<file path="src/rtl/dff_pipeline.sv">
// Elastic WIDTH-bit, DEPTH-stage register pipeline with ready/valid handshake,
// bubble collapsing, global enable, synchronous flush and an occupancy count.
module dff_pipeline #(
    parameter int              WIDTH     = 8,
    parameter int              DEPTH     = 4,
    parameter logic [WIDTH-1:0] RESET_VAL = '0
) (
    input  logic                       Clk,
    input  logic                       Rst,
    input  logic                       En,
    input  logic                       Flush,
    input  logic                       In_valid,
    output logic                       In_ready,
    input  logic [WIDTH-1:0]           D,
    output logic                       Out_valid,
    input  logic                       Out_ready,
    output logic [WIDTH-1:0]           Q,
    output logic [WIDTH-1:0]           Qn,
    output logic [$clog2(DEPTH+1)-1:0] Occupancy
);

    localparam int OCC_W = $clog2(DEPTH + 1);

    logic [WIDTH-1:0] data_q [DEPTH];
    logic [WIDTH-1:0] data_d [DEPTH];
    logic [DEPTH-1:0] v_q;
    logic [DEPTH-1:0] v_d;
    logic [DEPTH-1:0] rdy;
    logic [OCC_W-1:0] occ_cnt;

    // A stage is ready when it, or any stage downstream of it, holds a bubble,
    // or when the consumer is taking the last word.
    always_comb begin
        logic bubble;
        // NOTE: every always_comb output gets a default first so no path can infer a latch.
        rdy    = '0;
        bubble = 1'b0;
        for (int i = DEPTH - 1; i >= 0; i--) begin
            bubble = bubble | ~v_q[i];
            rdy[i] = Out_ready | bubble;
        end
    end

    assign In_ready  = En & ~Flush & rdy[0];
    assign Out_valid = En & v_q[DEPTH-1];
    assign Q         = data_q[DEPTH-1];
    assign Qn        = ~data_q[DEPTH-1];

    // Data only moves with a valid word, so an empty output stage keeps Q stable.
    always_comb begin
        data_d = data_q;
        v_d    = v_q;
        if (Flush) begin
            v_d = '0;
        end else if (En) begin
            if (rdy[0]) begin
                v_d[0] = In_valid;
                if (In_valid) data_d[0] = D;
            end
            for (int i = 1; i < DEPTH; i++) begin
                if (rdy[i]) begin
                    v_d[i] = v_q[i-1];
                    if (v_q[i-1]) data_d[i] = data_q[i-1];
                end
            end
        end
    end

    // NOTE: state uses non-blocking assignments so every stage samples pre-edge values.
    always_ff @(posedge Clk) begin
        if (Rst) begin
            v_q <= '0;
            // NOTE: the data array is reset deliberately; Q must show RESET_VAL after reset.
            for (int i = 0; i < DEPTH; i++) data_q[i] <= RESET_VAL;
        end else begin
            v_q    <= v_d;
            data_q <= data_d;
        end
    end

    always_comb begin
        occ_cnt = '0;
        for (int i = 0; i < DEPTH; i++) occ_cnt = occ_cnt + OCC_W'(v_q[i]);
    end

    assign Occupancy = occ_cnt;

endmodule

</file>
<file path="config.mk">
export PLATFORM = asap7
export DESIGN_NAME = dff_pipeline
export DESIGN_NICKNAME = d
export VERILOG_FILES = /design/src/rtl/dff_pipeline.sv
export SDC_FILE = /design/constraint.sdc
export NUM_CORES = 1
export LEC_CHECK = 0
export BUFFER_PORTS_ARGS = -buffer_cell BUFx4_ASAP7_75t_R
export CAP_MARGIN = 20
export CORE_UTILIZATION = 60
export CORNER = TC
export DETAILED_ROUTE_END_ITERATION = 6
export MAX_ROUTING_LAYER = M5
export PLACE_DENSITY = 0.95
export SYNTH_ARGS = -nofsm -noshare
export SYNTH_HDL_FRONTEND = slang
export SYNTH_SLANG_ARGS = --single-unit
export TNS_END_PERCENT = 100
</file>
<file path="constraint.sdc">
# times in ps, capacitances in fF
create_clock -name Clk -period 491 [get_ports Clk]
set_input_delay 49.1 -clock Clk [delete_from_list [all_inputs] [get_ports Clk]]
set_output_delay 49.1 -clock Clk [all_outputs]
set_load 0.5 [all_outputs]
</file>
==> results of run 1 <==
==> logic make-up after synthesis <==
| logic type | Yosys count | share of synthesized area |
|---|---|---|
| compound gates | 56 | 0.2876 |
| flops | 36 | 0.4350 |
| fa+ha+maj | 1 | 0.008459 |
| buf+inv | 40 | 0.09849 |
| xor+xnor | 2 | 0.01329 |
| simple gates | 39 | 0.1571 |
==> stage by stage <==
step / hold slack [ps] / setup slack, ps / cells
finish: 28.09 / 97.14 / 244
detailed placement: 53.12 / 161.8 / 237
floorplan: 51.28 / 215.2 / 174
global route: 24.92 / 85.85 / 244
global placement: 52.85 / 178.0 / 237
CTS: 27.32 / 101.2 / 244
==> power by group through the flow <==
stage	Combinational, W	Sequential, W	Clock [W]
2_1_floorplan	0.00000994	0.0000934	0
3_3_place_gp	0.0000132	0.0000935	0
3_5_place_dp	0.0000135	0.0000936	0
4_1_cts	0.0000135	0.0000898	0.0000442
5_1_grt	0.0000141	0.0000898	0.0000465
6_report	0.0000135	0.0000897	0.0000440
==> area by class of cell <==
| class | instances | area (um2) | share of cell area |
|---|---|---|---|
| repair buffers | 34 | 3.470 | 0.1231 |
| well taps | 46 | 1.341 | 0.04759 |
| clock buffers | 7 | 0.5978 | 0.02121 |
| multi-input cells | 98 | 11.26 | 0.3994 |
| flip-flops and latches | 36 | 10.50 | 0.3725 |
| inverters | 23 | 1.021 | 0.03621 |
==> worst paths after layout <==
kind	from	to	slack (ps)	cells past startpoint
worst min-delay path	In_valid	v_q[0]	28	3
worst max-delay path	v_q[3]	Occupancy[1]	97	5
worst max register to register	v_q[2]	data_q[31]	243	4
worst min register to register	data_q[28]	data_q[28]	52	1
==> worst max-delay path, delay by kind of cell (launching register included) <==
| family | cells | cell delay, ps |
|---|---|---|
| flip-flops | 1 | 82 |
| XOR/XNOR | 1 | 39 |
| buffers and inverters | 2 | 55 |
| adder cells (fa/ha/maj) | 1 | 92 |
| AND/OR/NAND/NOR | 1 | 26 |
==> cells in the final DEF, fill, tap and decap left out, types with 2 or more instances in the layout <==
master / netlist / layout
DFFHQNx1: 36 / 36
BUFx4: 0 / 34
INVx1: 22 / 22
AND2x2: 18 / 18
AO21x1: 18 / 18
AOI21x1: 17 / 17
AOI211x1: 16 / 16
NOR2x1: 6 / 6
BUFx2: 13 / 5
OR4x1: 3 / 3
AND4x2: 2 / 2
OA21x2: 2 / 2
BUFx4f: 0 / 2
==> registers in the layout (all words and copies together), names as in the netlist <==
register  flops
Q             8
v_q           4
data_q       24
==> synthesized netlist by cell type <==
library cell   n
NOR2x1         6
OR5x1          1
NAND3x1        1
OA22x2         1
OR2x2          1
AND4x2         2
OA21x2         2
OAI21x1        1
XNOR2x2        1
AND3x1         1
OA211x2        1
AND3x2         1
AOI211x1      16
BUFx2         13
FAx1           1
AO21x1        18
AND2x2        18
OR4x2          1
INVx1         22
OR3x1          1
BUFx3          3
XOR2x2         1
AOI21x1       17
OR4x1          3
NAND2x1        1
INVx2          1
NAND2x2        1
BUFx6f         1
NOR3x1         1
DFFHQNx1      36
==> per-layer routing <==
metal | vias up | share of wire | global-route usage
M1 | 620 | - | -
M2 | 778 | 0.36 | 0.1320
M3 | 65 | 0.54 | 0.1514
M4 | 18 | 0.076 | 0.03388
M5 | 0 | 0.025 | 0.01715
M6 | 0 | 0 | -
M7 | - | 0 | -
==> summary.txt, run 1 <==
Worst EP arrival = 345 ps
First-pass GRT wire length = 617 um
Ports = 35
Remaining antenna violation count = 0
Synth unique cells = 30
WL M2 = 127 um
Mean post-synth cell area = 0.1387 um2
Worst Skew = 4.058 ps
H-tree levels = 2
# resized after CTS = 0
Synthesized flop and latch total = 36
Pint = 0.0001126 W
Final min period = 393.9 ps
Area Growth Syn to Fin = 16.80%
Sw Ratio = 0.2352
Slowest-stage cell, CP = FAx1
Die area = 69.57 um2
Clk pwr share = 0.299
TritonCTS clock tree = built
Largest net degree at the start of global routing = 34
Final period utilization = 0.8022
Placer Congestion = 0.5565
Crit Path Max Fanout = 8
Final Max Slew Viols = 0
Clk slew on worst S/H paths = 30 ps
Relative slew slack = 0.6859
Total grt overflow = 0
Wirelength per Cell = 1.463 um
Starting Density = 0.6203
Sequential power share = 0.609
Worst-skew pair later-pin latency = 50 ps
Worst-Margin Slew = 100.5 ps
Post-route cell area = 28.18 um2
Register area share after synthesis = 0.4350
Fin. Hold Viols = 0
Total track usage = 0.09004
Cell count after synthesis = 174
Max Buffers Root-to-Sink = 2
RSZ-0062 raised after global routing = false
CP Launch Type = flip-flop
Die W = 8.341 um
Via density = 6.070
Status = complete, no violations
Utilization after layout = 0.7245
TritonCTS Buffers = 5
DRT Wirelength = 357 um
Post-Syn Area = 24.13 um2
Max_cap viols = 0
Endpoint class of the critical path = output pin
Main area contributors after synthesis = DFFHQNx1, AOI211x1, AOI21x1
Min-delay worst type = in -> reg
Pwr dens = 5226 nW/um2
Number of global-route vias before repair = 1,458
Final Power = 0.0001473 W
Fillers = 178
Synth area leader = DFFHQNx1
M3 wire length = 192 um
Hold buffers post-CTS = 0
Die Y = 8.341 um
Critical-path cell list = INVx1 -> FAx1 -> NOR2x1 -> XNOR2x2 -> BUFx4
Site Rows = 23
Post-Syn Nets = 189
CTS sink cnt = 36
N_diodes = 0
IO buf count = 34
CP Data Required Time = 442 ps
M4 routed WL = 27 um
Top cell type's share of synthesized area = 0.4350
Warnings from Yosys = 1
Critical path type = reg -> out
Number of remaining DRC errors = 0
Combinational share of power = 0.092
Setup violators final = 0
NetSw = 0.00003464 W
Ratio of cells with drive above 1 in the final layout = 0.3636
Leakage = 25.65 nW
Vias = 1,481
Hpwl dp = 290.2 um
Post-CTS Setup Bufs = 0
Core area = 38.90 um2
Fmax = 2539 MHz
Max rail drop VDD = 2297 uV
CP max stage delay = 92 ps
Nets = 213
Placed inst area = 27.59 um2
Initial DRC count = 10
Clk root buf = BUFx2
Setup total negative slack = 0 ps
Drt first pass iters = 2
No activity file was read; power rests on OpenSTA's default activity.
==> run 2, diff against run 1 <==
--- a/config.mk
+++ b/config.mk
@@ -5,13 +5,14 @@
 export SDC_FILE = /design/constraint.sdc
 export NUM_CORES = 1
 export LEC_CHECK = 0
+export ABC_AREA = 1
 export BUFFER_PORTS_ARGS = -buffer_cell BUFx4_ASAP7_75t_R
 export CAP_MARGIN = 20
-export CORE_UTILIZATION = 60
+export CORE_UTILIZATION = 51
 export CORNER = TC
 export DETAILED_ROUTE_END_ITERATION = 6
 export MAX_ROUTING_LAYER = M5
-export PLACE_DENSITY = 0.95
+export PLACE_DENSITY = 0.86
 export SYNTH_ARGS = -nofsm -noshare
 export SYNTH_HDL_FRONTEND = slang
 export SYNTH_SLANG_ARGS = --single-unit
==> constraint.sdc (replaced) <==
# times in ps, capacitances in fF
create_clock -name Clk -period 340 [get_ports Clk]
set_input_delay 34 -clock Clk [delete_from_list [all_inputs] [get_ports Clk]]
set_output_delay 34 -clock Clk [all_outputs]
set_load 0.5 [all_outputs]
==> summary.txt, run 2 <==
Post-synth top cells = DFFHQNx1, INVx1, OAI21x1
Fmax = 3033 MHz
Min-Delay Endpoint = data_q[30]
Register area = 10.50 um2
Pint = 0.0001610 W
Setup violators final = 0
Site Rows = 27
Initial DRC count = 38
Commonest cells after routing, fill and taps aside = DFFHQNx1, BUFx4, INVx1, OAI21x1, AOI21x1
Hpwl dp = 275.4 um
Die W = 9.493 um
Worst hold start = D[6]
Max_cap viols = 0
Dpl ws = 47.80 ps
M3 wire length = 153 um
Synth unique cells = 26
Max Buffers Root-to-Sink = 2
Max rail drop VDD = 1770 uV
Post-Syn Nets = 226
Most used DFF post-synth = DFFHQNx1
Endpoint class of the critical path = output pin
Sequential power share = 0.590
Final min period = 329.7 ps
Register area share after synthesis = 0.3666
Worst-skew pair later-pin latency = 51 ps
Clk pwr share = 0.297
Final period utilization = 0.9696
Fillers = 251
Clk slew on worst S/H paths = 30 ps
M4 routed WL = 32 um
Total grt overflow = 0
Mean post-synth cell area = 0.1357 um2
Worst EP arrival = 296 ps
Worst R2R Path Depth = 5
Ratio of cells with drive above 1 in the final layout = 0.3178
Worst-Margin Slew = 148.5 ps
Critical path type = reg -> out
Clk root buf = BUFx2
Vias = 1,582
Post-Syn Area = 28.64 um2
Die area = 90.12 um2
Wirelength per Cell = 1.152 um
Async S/R FF share, synth = 0
Cell count after synthesis = 211
Nets = 251
Remaining antenna violation count = 0
Most common cell after layout, fill and taps aside = DFFHQNx1
Multi-input logic area = 14.39 um2
WHS Path Cells = 3
Largest net degree at the start of global routing = 19
IO buf count = 34
Worst Skew = 4.894 ps
Utilization after layout = 0.6001
Synth area leader = DFFHQNx1
Number of global-route vias before repair = 1,436
R2r setup slk = 79 ps
N_diodes = 0
Fin. Hold Viols = 0
Largest register FFs = 24
First-pass GRT wire length = 585 um
RSZ-0062 raised after global routing = false
RR Endpoint = data_q[18]
H-tree levels = 2
TritonCTS Buffers = 5
Core area = 54.33 um2
Synthesized flop and latch total = 36
Combinational share of power = 0.113
CTS sink cnt = 36
Worst R2R Start = v_q[2]
Ports = 35
TritonCTS clock tree = built
Hold buffers post-CTS = 0
Status = complete, no violations
Count leader, synth = DFFHQNx1
Relative slew slack = 0.5359
Main area contributors after synthesis = DFFHQNx1, OAI21x1, AOI21x1
Most flops, register = data_q
Total track usage = 0.06644
Via density = 5.455
Min-delay worst type = in -> reg
Leakage = 30.55 nW
Crit Path Max Fanout = 4
Starting Density = 0.5271
CP Launch Type = flip-flop
Area Growth Syn to Fin = 13.85%
Fin worst setup slack = 10.35 ps
Final Max Slew Viols = 0
Pwr dens = 6599 nW/um2
Number of remaining DRC errors = 0
CP Data Required Time = 306 ps
Die Y = 9.493 um
WL M2 = 132 um
NetSw = 0.00005414 W
DRT Wirelength = 334 um
Sw Ratio = 0.2516
Drt first pass iters = 2
Setup total negative slack = 0 ps
Warnings from Yosys = 1
Top cell type's share of synthesized area = 0.3666
Placer Congestion = 0.4860
-- run 2: changes by cell type after synthesis, moves of 4 or more --
cell,previous run,this run
AND2x2,18,11
AO21x1,18,12
AOI211x1,16,0
AOI21x1,17,26
INVx1,22,28
NAND3x1,1,16
NOR2x1,6,14
NOR2x2,0,4
OAI21x1,1,27
-- run 2: metrics by stage --
stage / area, um2 / cells / hold WS (ps) / total power [W]
5_1_grt: 32.60 / 290 / 8.124 / 0.0002209
2_1_floorplan: 28.64 / 211 / 45.91 / 0.0001516
3_5_place_dp: 31.73 / 280 / 53.23 / 0.0001567
6_report: 32.60 / 290 / 12.70 / 0.0002151
4_1_cts: 32.50 / 289 / 11.25 / 0.0002162
3_3_place_gp: 31.73 / 280 / 52.75 / 0.0001564
-- run 2: cell families after synthesis --
group,after synthesis,share of synthesized area
buffers and inverters,54,0.1309
flip-flops,36,0.3666
adder cells (fa/ha/maj),1,0.007128
AND/OR/NAND/NOR,52,0.2281
AO/OA/AOI/OAI,66,0.2561
XOR/XNOR,2,0.01120
-- run 2: worst max path at each step --
stage                 from            to  slack (ps)
detailed placement  v_q[1]  Occupancy[1]          48
finish              v_q[1]  Occupancy[1]          10
floorplan           v_q[1]  Occupancy[1]          88
CTS                 v_q[1]  Occupancy[1]           5
global placement    v_q[1]  Occupancy[1]          55
global route        v_q[1]  Occupancy[1]           2
-- run 2: layout make-up --
type | instances | share of cell area
multi-input cells | 121 | 0.4414
repair buffers | 38 | 0.1172
well taps | 54 | 0.04830
inverters | 34 | 0.05277
clock buffers | 7 | 0.01834
flip-flops and latches | 36 | 0.3220
-- run 2: metal layers --
metal	share of wire	global-route usage
M2	0.40	0.1109
M3	0.46	0.08975
M4	0.096	0.02572
M5	0.045	0.02591
M6	0	-
M7	0	-
-- run 2: repair_timing --
action                                  in CTS  in global routing
pin swaps                                    1                  0
endpoints found under the setup margin       1                  2
setup buffers                                2                  1
cloned                                       0                  0
resized for setup                            0                  1
-- run 2: power groups by stage --
stage	Combinational, W	Sequential (W)	Clock, W
CTS	0.0000244	0.000127	0.0000647
finish	0.0000242	0.000127	0.0000639
global route	0.0000256	0.000127	0.0000683
global placement	0.0000238	0.000133	0
detailed placement	0.0000240	0.000133	0
floorplan	0.0000190	0.000133	0
-- run 2: worst max-delay path, cell delays in order (launching register included) --
cell      delay (ps)
DFFHQNx1          71
INVx2             20
FAx1              49
BUFx3             28
NOR2x1            14
XNOR2x2           38
BUFx4             25
==> run 3, diff against run 2 <==
--- a/config.mk
+++ b/config.mk
@@ -13,6 +13,7 @@
 export DETAILED_ROUTE_END_ITERATION = 6
 export MAX_ROUTING_LAYER = M5
 export PLACE_DENSITY = 0.86
+export RECOVER_POWER = 100
 export SYNTH_ARGS = -nofsm -noshare
 export SYNTH_HDL_FRONTEND = slang
 export SYNTH_SLANG_ARGS = --single-unit
==> summary.txt, run 3 (synthesized netlist as in run 2, its figures left out) <==
Status = complete, no violations
Largest register FFs = 24
Die W = 9.493 um
WL M2 = 132 um
Fin. Hold Viols = 0
Leakage = 30.36 nW
Hpwl dp = 275.4 um
Drt first pass iters = 2
CP Launch Type = flip-flop
Area Growth Syn to Fin = 13.14%
Pint = 0.0001609 W
Top layer reached by signal wires = M5
CTS sink cnt = 36
Slowest-stage cell, CP = DFFHQNx1
Die area = 90.12 um2
Final min period = 328.3 ps
First-pass GRT wire length = 585 um
Setup violators final = 0
Fmax = 3046 MHz
Sequential power share = 0.592
RSZ-0062 raised after global routing = false
Number of remaining DRC errors = 0
Placer Congestion = 0.4860
M4 routed WL = 31 um
Total track usage = 0.06644
Clk pwr share = 0.297
Max Buffers Root-to-Sink = 2
Max rail drop VDD = 1769 uV
Endpoint class of the critical path = output pin
Combinational share of power = 0.111
DRT Wirelength = 334 um
Max_cap viols = 0
Core area = 54.33 um2
Vias = 1,591
Ports = 35
Commonest cells after routing, fill and taps aside = DFFHQNx1, BUFx4, INVx1, OAI21x1, AOI21x1
Sw Ratio = 0.2502
Worst EP arrival = 294 ps
Pwr dens = 6625 nW/um2
Largest net degree at the start of global routing = 19
Most common cell after layout, fill and taps aside = DFFHQNx1
Worst Skew = 4.659 ps
Most flops, register = data_q
Setup total negative slack = 0 ps
M3 wire length = 154 um
Number of global-route vias before repair = 1,436
TritonCTS clock tree = built
IO buf count = 34
CP max stage delay = 71 ps
Initial DRC count = 39
Worst-Margin Slew = 162.6 ps
Die Y = 9.493 um
Min-delay worst type = in -> reg
NetSw = 0.00005370 W
N_diodes = 0
Utilization after layout = 0.5964
Final Max Slew Viols = 0
Fin Hold WS = 12.72 ps
Relative slew slack = 0.4918
Final period utilization = 0.9657
Dpl ws = 47.80 ps
Nets = 251
Site Rows = 27
Via density = 5.486
Starting Density = 0.5271
Hold buffers post-CTS = 0
H-tree levels = 2
Clk root buf = BUFx2
Total grt overflow = 0
Wirelength per Cell = 1.152 um
Clk slew on worst S/H paths = 30 ps
TritonCTS Buffers = 5
Crit Path Max Fanout = 4
Critical-path cell list = INVx2 -> FAx1 -> BUFx3 -> NOR2x1 -> XNOR2x2 -> BUFx4
CP Data Required Time = 306 ps
Remaining antenna violation count = 0
Critical path type = reg -> out
Ratio of cells with drive above 1 in the final layout = 0.3093
Worst-skew pair later-pin latency = 51 ps
Fin worst setup slack = 11.66 ps
## run 3: changes by cell type in the layout (fill, tap and decap cells not counted)
cell | previous run | this run
BUFx3 | 4 | 3
NOR2x1 | 14 | 15
NOR3x1 | 0 | 1
BUFx2 | 5 | 6
NOR3x2 | 2 | 1
NOR2x2 | 4 | 3
## run 3: metrics by stage
stage	std cells	cell area, um2	power [W]
floorplan	211	28.64	0.0001516
global placement	280	31.73	0.0001564
detailed placement	280	31.73	0.0001567
CTS	289	32.50	0.0002162
global route	290	32.40	0.0002205
finish	290	32.40	0.0002146
## run 3: worst max-delay path: cells and delay by family (launching register included)
| family | cells | cell delay, ps |
|---|---|---|
| buffers and inverters | 3 | 72 |
| adder cells (fa/ha/maj) | 1 | 48 |
| AND/OR/NAND/NOR | 1 | 14 |
| XOR/XNOR | 1 | 38 |
| flip-flops | 1 | 70 |
## run 3: what timing repair did
action                                 4_1_cts  5_1_grt
endpoints found under the hold margin        0        0
setup buffers                                2        1
resized for setup                            0        1
setup endpoints to repair                    1        2
pin swaps                                    1        0
## run 3: power by group through the flow
stage / logic [W] / registers [W] / clock network [W]
floorplan: 0.0000190 / 0.000133 / 0
global placement: 0.0000238 / 0.000133 / 0
detailed placement: 0.0000240 / 0.000133 / 0
CTS: 0.0000244 / 0.000127 / 0.0000647
global route: 0.0000252 / 0.000127 / 0.0000683
finish: 0.0000239 / 0.000127 / 0.0000637
## run 3: worst paths after layout
kind	from	endpoint	slack, ps	cells past startpoint
max	v_q[1]	Occupancy[1]	12	6
min	D[6]	data_q[30]	13	3
max reg2reg	v_q[3]	Q[6]	79	5
min reg2reg	data_q[11]	Q[3]	52	1
## run 3: area by class of cell
class	count	area, um2
sequential	36	10.50
inverter	34	1.720
fill	251	21.93
multi-input combinational	121	14.20
tap	54	1.575
timing repair buffer	38	3.805
clock buffer	7	0.5978
## run 3: layer usage
metal / GRT usage / vias to the layer above
M5: 0.02591 / 0
M7: - / -
M4: 0.02572 / 18
M3: 0.08975 / 64
M6: - / 0
M2: 0.1109 / 800
M1: - / 709
